## src/rtl/game_status.sv

```systemverilog
// rtl/game_status.sv - game state FSM with two-stage frame collision/score pipeline
`timescale 1ns/1ps

module game_status #(
    parameter int V_TOT       = 525,
    parameter int GROUND_POS  = 435,
    parameter int SKY_POS     = 0,
    parameter int B_WIDTH     = 16,
    parameter int BIRD_X      = 100,
    parameter int PIPE_W      = 40,
    parameter int GAP_H       = 120,
    parameter int DEAD_FRAMES = 120,
    parameter int SCORE_W     = 8,
    localparam int PW         = $clog2(V_TOT)
) (
    input  logic               iClk,
    input  logic               iRst,
    input  logic               iFrameTick,
    input  logic               iBtnStart,
    input  logic [PW-1:0]      iBirdPos,
    input  logic [PW-1:0]      iPipeX,
    input  logic [PW-1:0]      iGapTop,
    output logic               oBirdMove,
    output logic               oBirdDead,
    output logic [SCORE_W-1:0] oScore,
    output logic [1:0]         oState
);

    localparam int EW = PW + 1;
    localparam int CW = $clog2(DEAD_FRAMES + 1);

    localparam logic [EW-1:0]      C_SKY      = EW'(SKY_POS);
    localparam logic [EW-1:0]      C_GND      = EW'(GROUND_POS);
    localparam logic [EW-1:0]      C_BIRD_L   = EW'(BIRD_X);
    localparam logic [EW-1:0]      C_BIRD_R   = EW'(BIRD_X + B_WIDTH - 1);
    localparam logic [EW-1:0]      C_BW_M1    = EW'(B_WIDTH - 1);
    localparam logic [EW-1:0]      C_PW_M1    = EW'(PIPE_W - 1);
    localparam logic [EW-1:0]      C_GAP_M1   = EW'(GAP_H - 1);
    localparam logic [CW-1:0]      C_DEAD_MAX = CW'(DEAD_FRAMES);
    localparam logic [SCORE_W-1:0] C_SCORE_MAX = '1;

    typedef enum logic [1:0] {
        S_IDLE = 2'b00,
        S_RUN  = 2'b01,
        S_DEAD = 2'b10
    } state_t;

    state_t             r_state;
    state_t             w_state_nxt;
    logic               r_btn_prev;
    logic               r_tick_d;
    logic               r_hit_sky;
    logic               r_hit_gnd;
    logic               r_overlap_x;
    logic               r_out_gap;
    logic               r_pass;
    logic               r_new_pipe;
    logic               r_passed;
    logic [CW-1:0]      r_dead_cnt;

    logic               w_start;
    logic               w_collision;
    logic               w_passed_nxt;
    logic [CW-1:0]      w_cnt_nxt;
    logic [SCORE_W-1:0] w_score_nxt;
    logic               w_move_nxt;
    logic               w_dead_nxt;

    // One extra bit keeps the bottom/right edge sums from wrapping.
    logic [EW-1:0] w_bird_top, w_bird_bot, w_pipe_l, w_pipe_r, w_gap_top, w_gap_bot;

    assign w_bird_top = {1'b0, iBirdPos};
    assign w_bird_bot = w_bird_top + C_BW_M1;
    assign w_pipe_l   = {1'b0, iPipeX};
    assign w_pipe_r   = w_pipe_l + C_PW_M1;
    assign w_gap_top  = {1'b0, iGapTop};
    assign w_gap_bot  = w_gap_top + C_GAP_M1;

    assign w_start     = iBtnStart & ~r_btn_prev;
    assign w_collision = r_hit_sky | r_hit_gnd | (r_overlap_x & r_out_gap);
    assign oState      = r_state;

    always_ff @(posedge iClk or negedge iRst) begin
        if (!iRst) begin
            r_btn_prev  <= 1'b0;
            r_tick_d    <= 1'b0;
            r_hit_sky   <= 1'b0;
            r_hit_gnd   <= 1'b0;
            r_overlap_x <= 1'b0;
            r_out_gap   <= 1'b0;
            r_pass      <= 1'b0;
            r_new_pipe  <= 1'b0;
        end else begin
            r_btn_prev <= iBtnStart;
            r_tick_d   <= iFrameTick;
            if (iFrameTick) begin
                r_hit_sky   <= (w_bird_top <= C_SKY);
                r_hit_gnd   <= (w_bird_bot >= C_GND);
                r_overlap_x <= (w_pipe_l <= C_BIRD_R) && (w_pipe_r >= C_BIRD_L);
                r_out_gap   <= (w_bird_top < w_gap_top) || (w_bird_bot > w_gap_bot);
                r_pass      <= (w_pipe_r < C_BIRD_L);
                r_new_pipe  <= (w_pipe_l > C_BIRD_R);
            end
        end
    end

    always_comb begin
        w_state_nxt  = r_state;
        w_score_nxt  = oScore;
        w_passed_nxt = r_passed;
        w_cnt_nxt    = r_dead_cnt;
        w_move_nxt   = 1'b0;
        w_dead_nxt   = 1'b0;

        if (r_tick_d && r_new_pipe) begin
            w_passed_nxt = 1'b0;
        end

        case (r_state)
            S_IDLE: begin
                if (w_start) begin
                    w_state_nxt = S_RUN;
                    w_score_nxt = '0;
                end
            end
            S_RUN: begin
                // Collision outranks a pass seen on the same frame.
                if (r_tick_d) begin
                    if (w_collision) begin
                        w_state_nxt = S_DEAD;
                        w_cnt_nxt   = '0;
                    end else if (r_pass && !r_passed) begin
                        w_passed_nxt = 1'b1;
                        if (oScore != C_SCORE_MAX) begin
                            w_score_nxt = oScore + 1'b1;
                        end
                    end
                end
            end
            S_DEAD: begin
                if (iFrameTick && (r_dead_cnt != C_DEAD_MAX)) begin
                    w_cnt_nxt = r_dead_cnt + 1'b1;
                end
                if (w_start && (r_dead_cnt == C_DEAD_MAX)) begin
                    w_state_nxt = S_IDLE;
                end
            end
            default: begin
                w_state_nxt = S_IDLE;
            end
        endcase

        case (w_state_nxt)
            S_RUN:   w_move_nxt = 1'b1;
            S_DEAD:  w_dead_nxt = 1'b1;
            default: ;
        endcase
    end

    always_ff @(posedge iClk or negedge iRst) begin
        if (!iRst) begin
            r_state    <= S_IDLE;
            oScore     <= '0;
            r_passed   <= 1'b0;
            r_dead_cnt <= '0;
            oBirdMove  <= 1'b0;
            oBirdDead  <= 1'b0;
        end else begin
            r_state    <= w_state_nxt;
            oScore     <= w_score_nxt;
            r_passed   <= w_passed_nxt;
            r_dead_cnt <= w_cnt_nxt;
            oBirdMove  <= w_move_nxt;
            oBirdDead  <= w_dead_nxt;
        end
    end

endmodule

```

## config.mk

```make
export PLATFORM = asap7
export DESIGN_NAME = game_status
export DESIGN_NICKNAME = d
export VERILOG_FILES = /design/src/rtl/game_status.sv
export SDC_FILE = /design/constraint.sdc
export NUM_CORES = 1
export LEC_CHECK = 0
export BUFFER_PORTS_ARGS = -buffer_cell BUFx4_ASAP7_75t_R
export CORE_MARGIN = 1.2
export CORE_UTILIZATION = 30
export CORNER = WC
export DETAILED_ROUTE_END_ITERATION = 6
export PLACE_DENSITY = 0.51
export RECOVER_POWER = 50
export SLEW_MARGIN = 20
export SYNTH_ARGS = -nofsm -noshare
export SYNTH_HDL_FRONTEND = slang
export SYNTH_SLANG_ARGS = --single-unit
```

## constraint.sdc

```tcl
# times in ps, capacitances in fF
create_clock -name iClk -period 1350 [get_ports iClk]
set_input_delay 67.5 -clock iClk [delete_from_list [all_inputs] [get_ports iClk]]
set_output_delay 67.5 -clock iClk [all_outputs]
set_load 1 [all_outputs]
```

==> reports/metrics.cfg, run 1 <==
[outcome]
run_status = finished clean

[detailed_routing]
post-route-drc-count = 0
dr.first_iter.drc_count = 40
route.final.wire_length_um = 571
drtPass1Iterations = 2
dr_total_vias = 2273
final_antenna_net_count = 0
avgRoutedWirePerCell_um = 1.48
drt-vias-per-instance = 5.90

[yosys]
netlist.area_leader.share_pct = 31.3
synth_cells = 246
ys_seq_elements = 26
yosys.cell_types.count = 37
synth_largest_area_cell = DFFASRHQNx1_ASAP7_75t_R
synth.cell_area_um2 = 31.5
netlist_top_cells_area = DFFASRHQNx1_ASAP7_75t_R (31%), AO21x1_ASAP7_75t_R (5.6%), OR3x1_ASAP7_75t_R (5.3%), XOR2x2_ASAP7_75t_R (5.1%), XNOR2x2_ASAP7_75t_R (4.6%)
synth.avg_cell_area_um2 = 0.128
synthesis.yosys.warnings = 1
seq_area_frac_synth_pct = 31.3

[place]
placedInstanceArea_um2 = 38.4
numPlacedInstances = 379
post-dp-hpwl_um = 485
port-buffer-count = 45
place.gp.congestion = 0.489

[power]
power_density_nw_per_um2 = 1300
p_seq_share_pct = 42.3
power_report.internal_total_uw = 33.1
net-switching-power_uw = 17.0
switching_share_pct = 33.6
worst_ir_drop_vdd_v = 0.000513
power_uw = 50.5
power.clock.fraction_pct = 13.2
pwr-share-comb_pct = 44.5
power_leakage_uw = 0.402

[timing]
drv_slew = 0
period_needed_ps = 565
grt_setup_unrepaired = no
max_clock_freq_mhz = 1770
finalHoldViolations = 0
timing.final.setup_violations = 0
tightestPinTransition_ps = 174
finalClockSkew_ps = 7.57
fin_crit_sh_pct = 41.9
fin_tns_setup_ps = 0
slew_headroom_pct = 45.6

[critical_path]
cell_with_the_largest_stage_delay_on_the_worst_path = DFFASRHQNx1_ASAP7_75t_R
worstSetupStartpointType = flip-flop
critical_path_buf_inv_count = 0
timing.critical_path.slowest_cell_delay_ps = 110
worst_endpoint_required_time_ps = 1399
critical_path.endpoint_type = flip-flop
crit_chain = OA211x2 -> OR4x1 -> AO21x1 -> OR3x1 -> OR3x1 -> XOR2x2 -> AND2x2
worstPathArrival_ps = 614
timing.setup.critical_path_class = flip-flop to flip-flop
cpLargestDelayFamily = simple AND/OR/NAND/NOR gates
critical_path_peak_fanout = 10
timing.critical_path.mode_cell = OR3x1_ASAP7_75t_R

[floorplan]
initial_utilization_pct = 30.9
dieArea_um2 = 160
design.portCount = 46
fp.dieW_um = 12.7
core.rowCount = 37
fp.coreArea_um2 = 102
die_h_um = 12.7

[global_routing]
grt_first_pass_wirelength_um = 974
globalRoute.totalOverflow = 0
global_router_s_overall_resource_usage_pct = 4.39
grt_start_max_net_pins = 27
grt_pass1_vias = 2261

[clock_tree]
clk_pin_slew_ps = 62
worst_skew_late_latency_ps = 73
clock_tree.htree_level_count = 1
cts_post_setup_buffers_inserted = 0
post_cts_resized = 0
clkSinkCount = 26
clockRootBuffer = BUFx2_ASAP7_75t_R
cts_max_path_buffers = 2
numCtsBuffers = 3
clock_tree_from_tritoncts = built

[cells_and_area]
final_layout_size_suffix_gt1_share_pct = 35.4
layout.cells.most_common = BUFx4_ASAP7_75t_R
area_growth_pct = 23.2
largest_register_ffs = 8
final_cell_count_no_fill = 385
largestRegisters = oScore (8), r_dead_cnt (7)
insertedDiodeCount = 0
num-fill-cells = 523
largest-register = oScore
finish.instance_area_um2 = 38.8
layout.cells.most_common_list = BUFx4_ASAP7_75t_R (44), INVx1_ASAP7_75t_R (32), DFFASRHQNx1_ASAP7_75t_R (26), TIEHIx1_ASAP7_75t_R (26), AO21x1_ASAP7_75t_R (20)
nNetsFinal = 347

[job]
max_capacitance_violation_count = 0

[hold_path]
holdCritPathClass = primary input to flip-flop

## cells by family after synthesis
logic type | synth area share [%]
and+or+nand+nor | 25.6
DFF | 31.3
AOI/OAI and AO/OA | 23.3
adders and majority gates | 0.416
other | 0.139
xor gates and xnor gates | 11.9
buffers and inverters | 7.45
## layout make-up
cell class	count	area [um^2]	share of cell area, %
multi-input cells	176	19.3	49.6
flip-flops and latches	26	9.86	25.4
repair buffers	48	4.78	12.3
well taps	74	2.16	5.56
inverters	32	1.40	3.60
tie cells	26	1.14	2.93
clock buffers	3	0.219	0.563
## what timing repair did
item,CTS,global route
setup endpoints to repair,0,0
hold buffers,2,1
hold endpoints to repair,27,1
## stage by stage
stage                     utilization [%]  hold slack [ps]  setup slack [ps]
final                                38.1             24.7               785
after detailed placement             37.7             81.3               791
after global routing                 38.1             18.0               767
after global placement               37.7             79.5               800
after floorplan                         -             39.3               819
after CTS                            38.0             2.91               782
## metal layers
metal	track usage [%]	vias to the layer above	wire [um]	part of all wire [%]
M7	0	-	0	0
M2	9.93	1223	243	43
M4	1.08	31	27	4.7
M6	0	0	0	0
M3	8.73	70	271	47
M1	-	949	-	-
M5	1.71	0	29	5.1
## Yosys cell counts
library cell             number
INVx1_ASAP7_75t_R            32
DFFASRHQNx1_ASAP7_75t_R      26
AO21x1_ASAP7_75t_R           20
OR3x1_ASAP7_75t_R            19
AND3x1_ASAP7_75t_R           15
NAND2x1_ASAP7_75t_R          13
OA21x2_ASAP7_75t_R           11
AND2x2_ASAP7_75t_R           10
NOR2x1_ASAP7_75t_R           10
XOR2x2_ASAP7_75t_R           10
OAI21x1_ASAP7_75t_R           9
XNOR2x2_ASAP7_75t_R           9
OR4x1_ASAP7_75t_R             8
AOI21x1_ASAP7_75t_R           6
OA211x2_ASAP7_75t_R           6
BUFx2_ASAP7_75t_R             5
BUFx3_ASAP7_75t_R             5
OR2x2_ASAP7_75t_R             4
XNOR2x1_ASAP7_75t_R           4
AND4x1_ASAP7_75t_R            3
OA31x2_ASAP7_75t_R            3
AND5x1_ASAP7_75t_R            2
OAI22x1_ASAP7_75t_R           2
AND2x4_ASAP7_75t_R            1
AND4x2_ASAP7_75t_R            1
AO221x1_ASAP7_75t_R           1
AO22x1_ASAP7_75t_R            1
AO32x1_ASAP7_75t_R            1
AOI221x1_ASAP7_75t_R          1
AOI22x1_ASAP7_75t_R           1
BUFx6f_ASAP7_75t_R            1
MAJx2_ASAP7_75t_R             1
OA222x2_ASAP7_75t_R           1
OA22x2_ASAP7_75t_R            1
OR4x2_ASAP7_75t_R             1
OR5x1_ASAP7_75t_R             1
TIEHIx1_ASAP7_75t_R           1
## path summary, 6_finish.rpt
path,depth (start not counted),from,slack [ps],end
min in group asynchronous,2,iRst,36,oScore[1]$_DFFE_PN0P_
min reg2reg,1,r_hit_sky$_DFFE_PN0P_,80,r_hit_sky$_DFFE_PN0P_
max reg2reg,7,r_hit_sky$_DFFE_PN0P_,785,r_dead_cnt[6]$_DFFE_PN0P_
max in group asynchronous,2,iRst,1270,r_passed$_DFF_PN0_
min,2,iBtnStart,25,r_btn_prev$_DFF_PN0_
max,7,r_hit_sky$_DFFE_PN0P_,785,r_dead_cnt[6]$_DFFE_PN0P_
## power groups by stage
stage / Clock (uW) / Combinational, uW / Sequential (uW)
3_5_place_dp: 0 / 22.6 / 21.8
2_1_floorplan: 0 / 18.2 / 21.5
4_1_cts: 6.95 / 22.7 / 21.4
6_report: 6.66 / 22.5 / 21.4
5_1_grt: 7.46 / 23.8 / 21.7
3_3_place_gp: 0 / 22.5 / 21.9
Note: power is estimated with default switching activity, not from simulation.
==> run 2: changes to the inputs <==
==> constraint.sdc (replaced) <==
# times in ps, capacitances in fF
create_clock -name iClk -period 560 [get_ports iClk]
set_input_delay 28 -clock iClk [delete_from_list [all_inputs] [get_ports iClk]]
set_output_delay 28 -clock iClk [all_outputs]
set_load 1 [all_outputs]
==> reports/metrics.cfg, run 2 (same netlist as run 1, synthesis figures left out) <==
[timing]
finalClockSkew_ps = 12.8  ; was 7.57 ps
timing.final.setup_violations = 0  ; unchanged
finalHoldViolations = 0  ; unchanged
max_clock_freq_mhz = 1940  ; was 1770 MHz
slew_headroom_pct = 45.8  ; was 45.6%
fin_tns_setup_ps = 0  ; unchanged
drv_slew = 0  ; unchanged
grt_setup_unrepaired = no  ; unchanged
fin_crit_sh_pct = 91.9  ; was 41.9%
tightestPinTransition_ps = 173  ; was 174 ps
period_needed_ps = 515  ; was 565 ps

[clock_tree]
clkSinkCount = 26  ; unchanged
post_cts_resized = 0  ; unchanged
clk_pin_slew_ps = 74  ; was 62 ps
cts_max_path_buffers = 2  ; unchanged
clock_tree.htree_level_count = 1  ; unchanged
worst_skew_late_latency_ps = 78  ; was 73 ps
numCtsBuffers = 3  ; unchanged
clock_tree_from_tritoncts = built  ; unchanged
cts_post_setup_buffers_inserted = 0  ; unchanged
number_of_buffers_inserted_for_hold_repair_after_clock_tree_synthesis = 8  ; was 2
clockRootBuffer = BUFx2_ASAP7_75t_R  ; unchanged

[place]
place.gp.congestion = 0.503  ; was 0.489
post-dp-hpwl_um = 481  ; was 485 um
placedInstanceArea_um2 = 38.7  ; was 38.4 um^2
port-buffer-count = 45  ; unchanged

[power]
power_density_nw_per_um2 = 3270  ; was 1300 nW/um^2
power_uw = 130  ; was 50.5 uW
worst_ir_drop_vdd_v = 0.00119  ; was 0.000513 V
power_leakage_uw = 0.416  ; was 0.402 uW

[critical_path]
timing.critical_path.slowest_cell_delay_ps = 114  ; was 110 ps
worstPathArrival_ps = 563  ; was 614 ps
timing.setup.critical_path_class = flip-flop to flip-flop  ; unchanged
critical_path.endpoint_type = flip-flop  ; unchanged
critical_path_peak_fanout = 4  ; was 10
crit_chain = OA211x2 -> OR4x1 -> AO21x1 -> OR3x1 -> OR3x1 -> XOR2x2 -> AND2x2  ; unchanged
timing.critical_path.mode_cell = OR3x1_ASAP7_75t_R  ; unchanged
critical_path_buf_inv_count = 0  ; unchanged
worstSetupStartpointType = flip-flop  ; unchanged
worst_endpoint_required_time_ps = 608  ; was 1399 ps
cell_with_the_largest_stage_delay_on_the_worst_path = DFFASRHQNx1_ASAP7_75t_R  ; unchanged
cpLargestDelayFamily = simple AND/OR/NAND/NOR gates  ; unchanged

[cells_and_area]
final_layout_size_suffix_gt1_share_pct = 37.4  ; was 35.4%
layout.cells.most_common_list = BUFx4_ASAP7_75t_R (45), INVx1_ASAP7_75t_R (32), DFFASRHQNx1_ASAP7_75t_R (26), TIEHIx1_ASAP7_75t_R (26), AO21x1_ASAP7_75t_R (20)  ; was BUFx4_ASAP7_75t_R (44), INVx1_ASAP7_75t_R (32), DFFASRHQNx1_ASAP7_75t_R (26), TIEHIx1_ASAP7_75t_R (26), AO21x1_ASAP7_75t_R (20)
largest_register_ffs = 8  ; unchanged
area_growth_pct = 25.9  ; was 23.2%
layout.cells.most_common = BUFx4_ASAP7_75t_R  ; unchanged
finish.instance_area_um2 = 39.7  ; was 38.8 um^2
insertedDiodeCount = 0  ; unchanged
final_core_util_pct = 38.9  ; was 38.1%
largest-register = oScore  ; unchanged
nNetsFinal = 356  ; was 347
largestRegisters = oScore (8), r_dead_cnt (7)  ; unchanged

[detailed_routing]
m2Wirelength_um = 246  ; was 243 um
dr_total_vias = 2400  ; was 2,273
final_antenna_net_count = 0  ; unchanged
avgRoutedWirePerCell_um = 1.51  ; was 1.48 um
drt-vias-per-instance = 6.08  ; was 5.90
post-route-drc-count = 0  ; unchanged
m3_wirelength_um = 286  ; was 271 um
maxUsedRoutingLayer = M5  ; unchanged
route.final.wire_length_um = 597  ; was 571 um
routed-wl-m4_um = 32  ; was 27 um
dr.first_iter.drc_count = 57  ; was 40
drtPass1Iterations = 2  ; unchanged

[floorplan]
core.rowCount = 37  ; unchanged
die_h_um = 12.7  ; unchanged
fp.dieW_um = 12.7  ; unchanged
design.portCount = 46  ; unchanged
fp.coreArea_um2 = 102  ; unchanged
initial_utilization_pct = 30.9  ; unchanged
dieArea_um2 = 160  ; unchanged

[global_routing]
grt_pass1_vias = 2309  ; was 2,261
global_router_s_overall_resource_usage_pct = 4.53  ; was 4.39%
grt_first_pass_wirelength_um = 1010  ; was 974 um
globalRoute.totalOverflow = 0  ; unchanged
grt_start_max_net_pins = 27  ; unchanged

[outcome]
run_status = finished clean  ; unchanged

[job]
max_capacitance_violation_count = 0  ; unchanged

[hold_path]
holdCritPathClass = primary input to flip-flop  ; unchanged

## run 2: changes by cell type in the layout (fill, tap and decap cells not counted), sizes merged
cell / before / now
BUF: 51 / 61
## run 2: final timing paths
check / slack, ps / endpoint / start / depth (start not counted)
min reg2reg: 79 / r_hit_sky$_DFFE_PN0P_ / r_hit_sky$_DFFE_PN0P_ / 1
max in group asynchronous: 488 / r_out_gap$_DFFE_PN0P_ / iRst / 3
max reg2reg: 45 / r_dead_cnt[6]$_DFFE_PN0P_ / r_hit_sky$_DFFE_PN0P_ / 7
max: 45 / r_dead_cnt[6]$_DFFE_PN0P_ / r_hit_sky$_DFFE_PN0P_ / 7
min: 2 / r_overlap_x$_DFFE_PN0P_ / iPipeX[7] / 4
min in group asynchronous: 17 / oScore[5]$_DFFE_PN0P_ / iRst / 3
## run 2: power by group
part | internal (uW) | switching (uW) | leakage [uW]
Combinational | 34.3 | 23.5 | 0.350
Sequential | 43.2 | 6.49 | 0.0596
Clock | 9.04 | 12.9 | 0.00613
## run 2: per-stage QoR
| stage | worst slack [ps] | std cells | hold slack (ps) |
|---|---|---|---|
| after floorplan | 29.3 | 271 | -0.248 |
| after global placement | 55.0 | 383 | 50.5 |
| after detailed placement | 50.6 | 383 | 50.3 |
| after CTS | 44.8 | 395 | 3.33 |
| after global routing | 29.2 | 395 | 2.96 |
| final | 45.1 | 395 | 2.29 |
## run 2: tightest hold or removal path, stage by stage
cell and delay (ps):
BUFx4_ASAP7_75t_R 28, OR4x1_ASAP7_75t_R 21, AO21x1_ASAP7_75t_R 26, OAI22x1_ASAP7_75t_R 15
## run 2: final cells by class
class                           count  area, um^2
Clock buffer                        4       0.394
Fill cell                         546        62.3
Inverter                           32        1.40
Multi-Input combinational cell    176        19.3
Sequential cell                    26        9.86
Tap cell                           74        2.16
Tie cell                           26        1.14
Timing Repair Buffer               57        5.47
## run 2: layer usage
| layer | track usage (%) | vias to the layer above |
|---|---|---|
| M7 | 0 | - |
| M4 | 0.855 | 27 |
| M3 | 8.80 | 94 |
| M6 | 0 | 0 |
| M5 | 1.94 | 0 |
| M1 | - | 969 |
| M2 | 10.6 | 1310 |
==> run 3: changes to the inputs <==
--- a/config.mk
+++ b/config.mk
@@ -6,7 +6,8 @@
 export NUM_CORES = 1
 export LEC_CHECK = 0
 export BUFFER_PORTS_ARGS = -buffer_cell BUFx4_ASAP7_75t_R
-export CORE_MARGIN = 1.2
+export CORE_ASPECT_RATIO = 0.7
+export CORE_MARGIN = 1
 export CORE_UTILIZATION = 30
 export CORNER = WC
 export DETAILED_ROUTE_END_ITERATION = 6
==> reports/metrics.cfg, run 3 (same netlist as run 1, synthesis figures left out) <==
[critical_path]
critPathCapture = oScore[4]$_DFFE_PN0P_  ; was r_dead_cnt[6]$_DFFE_PN0P_
worst_r2r_setup_slack_ps = 46  ; was 45 ps
rr_endpoint = oScore[4]$_DFFE_PN0P_  ; was r_dead_cnt[6]$_DFFE_PN0P_
r2r_cells = 8  ; was 7
worstSetupStartpointType = flip-flop  ; unchanged
timing.setup.critical_path_class = flip-flop to flip-flop  ; unchanged
worst_endpoint_required_time_ps = 616  ; was 608 ps
worstPathArrival_ps = 570  ; was 563 ps
worstSetupStartpoint = oScore[3]$_DFFE_PN0P_  ; was r_hit_sky$_DFFE_PN0P_
critical_path.endpoint_type = flip-flop  ; unchanged
critical_path_peak_fanout = 7  ; was 4
r2r-start = oScore[3]$_DFFE_PN0P_  ; was r_hit_sky$_DFFE_PN0P_

[timing]
drv_slew = 0  ; unchanged
grt_setup_unrepaired = no  ; unchanged
tightestPinTransition_ps = 180  ; was 173 ps
fin_tns_setup_ps = 0  ; unchanged
fin_crit_sh_pct = 91.8  ; was 91.9%
finalHoldViolations = 0  ; unchanged
finalClockSkew_ps = 4.23  ; was 12.8 ps
setup_slack_ps = 46.0  ; was 45.1 ps
period_needed_ps = 514  ; was 515 ps
slew_headroom_pct = 43.8  ; was 45.8%
whs_ps = 2.49  ; was 2.29 ps
timing.final.setup_violations = 0  ; unchanged
max_clock_freq_mhz = 1950  ; was 1940 MHz

[detailed_routing]
drt-vias-per-instance = 6.17  ; was 6.08
route.final.wire_length_um = 619  ; was 597 um
final_antenna_net_count = 0  ; unchanged
dr.first_iter.drc_count = 36  ; was 57
routed-wl-m4_um = 39  ; was 32 um
avgRoutedWirePerCell_um = 1.62  ; was 1.51 um
dr_total_vias = 2352  ; was 2,400
drtPass1Iterations = 3  ; was 2
m2Wirelength_um = 290  ; was 246 um
post-route-drc-count = 0  ; unchanged
m3_wirelength_um = 268  ; was 286 um

[power]
worst_ir_drop_vdd_v = 0.00103  ; was 0.00119 V
power_density_nw_per_um2 = 3270  ; about the same
power_leakage_uw = 0.414  ; was 0.416 uW

[place]
port-buffer-count = 45  ; unchanged
place.gp.congestion = 0.518  ; was 0.503
placedInstanceArea_um2 = 38.4  ; was 38.7 um^2
post-dp-hpwl_um = 498  ; was 481 um
pre_cts_slack_ps = 50.8  ; was 50.6 ps

[clock_tree]
worst_skew_late_latency_ps = 77  ; was 78 ps
cts_max_path_buffers = 2  ; unchanged
clockRootBuffer = BUFx4_ASAP7_75t_R  ; was BUFx2_ASAP7_75t_R
numCtsBuffers = 3  ; unchanged
post_cts_resized = 0  ; unchanged
clkSinkCount = 26  ; unchanged
clock_tree.htree_level_count = 1  ; unchanged
clock_tree_from_tritoncts = built  ; unchanged
clk_pin_slew_ps = 40  ; was 74 ps

[cells_and_area]
layout.cells.most_common = BUFx4_ASAP7_75t_R  ; unchanged
layout.cells.most_common_list = BUFx4_ASAP7_75t_R (48), INVx1_ASAP7_75t_R (32), DFFASRHQNx1_ASAP7_75t_R (26), TIEHIx1_ASAP7_75t_R (26), AO21x1_ASAP7_75t_R (20)  ; was BUFx4_ASAP7_75t_R (45), INVx1_ASAP7_75t_R (32), DFFASRHQNx1_ASAP7_75t_R (26), TIEHIx1_ASAP7_75t_R (26), AO21x1_ASAP7_75t_R (20)
final_layout_size_suffix_gt1_share_pct = 37.0  ; was 37.4%
nNetsFinal = 355  ; was 356
largestRegisters = oScore (8), r_dead_cnt (7)  ; unchanged
largest-register = oScore  ; unchanged
area_growth_pct = 24.3  ; was 25.9%
finish.instance_area_um2 = 39.2  ; was 39.7 um^2
largest_register_ffs = 8  ; unchanged
insertedDiodeCount = 0  ; unchanged
final_core_util_pct = 38.4  ; was 38.9%

[outcome]
run_status = finished clean  ; unchanged

[floorplan]
die_h_um = 10.6  ; was 12.7 um
fp.dieW_um = 14.3  ; was 12.7 um
dieArea_um2 = 151  ; was 160 um^2
fp.coreArea_um2 = 102  ; about the same
core.rowCount = 31  ; was 37
initial_utilization_pct = 30.9  ; about the same
design.portCount = 46  ; unchanged

[global_routing]
grt_first_pass_wirelength_um = 1060  ; was 1010 um
global_router_s_overall_resource_usage_pct = 5.26  ; was 4.53%
grt_pass1_vias = 2332  ; was 2,309
grt_start_max_net_pins = 27  ; unchanged
globalRoute.totalOverflow = 0  ; unchanged

[hold_path]
holdCritPathClass = primary input to flip-flop  ; unchanged

[job]
max_capacitance_violation_count = 0  ; unchanged

## run 3: changes by cell type in the layout (fill, tap and decap cells not counted)
cell               change
BUFx2_ASAP7_75t_R      -4
BUFx8_ASAP7_75t_R      -1
BUFx4_ASAP7_75t_R      +3
## run 3: critical path, cell delays in order (launching register included)
cell and delay, ps:
DFFASRHQNx1_ASAP7_75t_R 119, OR4x1_ASAP7_75t_R 75, NOR2x1_ASAP7_75t_R 24, INVx1_ASAP7_75t_R 22, OR3x1_ASAP7_75t_R 66, OA21x2_ASAP7_75t_R 56, NOR2x1_ASAP7_75t_R 51, AO21x1_ASAP7_75t_R 43
OA21x2_ASAP7_75t_R 33
## run 3: timing repair
action | 4_1_cts | 5_1_grt
hold endpoints to repair | 30 | 0
hold buffers | 7 | 0
setup buffers | 0 | 0
## run 3: layer usage
layer	vias to the layer above	GRT usage, %	part of all wire (%)
M1	965	-	-
M2	1278	13.2	47
M3	84	9.43	43
M4	25	1.76	6.3
M5	0	1.18	3.2
M6	0	0	0
M7	-	0	0
## run 3: layout make-up
class	count	area, um^2
tie cells	26	1.14
well taps	62	1.81
clock buffers	3	0.306
flip-flops and latches	26	9.86
multi-input cells	176	19.3
repair buffers	56	5.39
inverters	32	1.40
fillers	557	63.0
## run 3: per-stage QoR
| stage | std cells | power (uW) |
|---|---|---|
| detailed placement | 371 | 109 |
| floorplan | 271 | 95.1 |
| global route | 381 | 134 |
| CTS | 381 | 129 |
| global placement | 371 | 109 |
| finish | 381 | 128 |
## run 3: worst min path at each step
stage                         start                 endpoint  slack (ps)  depth (start not counted)
final                     iPipeX[6]  r_overlap_x$_DFFE_PN0P_           2                          3
after global routing      iPipeX[6]  r_overlap_x$_DFFE_PN0P_           4                          3
after CTS                 iPipeX[6]  r_overlap_x$_DFFE_PN0P_           4                          3
after detailed placement  iBtnStart     r_btn_prev$_DFF_PN0_          51                          1
after global placement    iBtnStart     r_btn_prev$_DFF_PN0_          51                          1
after floorplan                iRst      oBirdDead$_DFF_PN0_        -0.2                          0
## run 3: report_power, final
part	switching [uW]	internal, uW	total (uW)
clock network	12.3	7.65	20.0
registers	6.57	43.3	49.9
logic	23.6	34.2	58.2
total	42.5	85.1	128
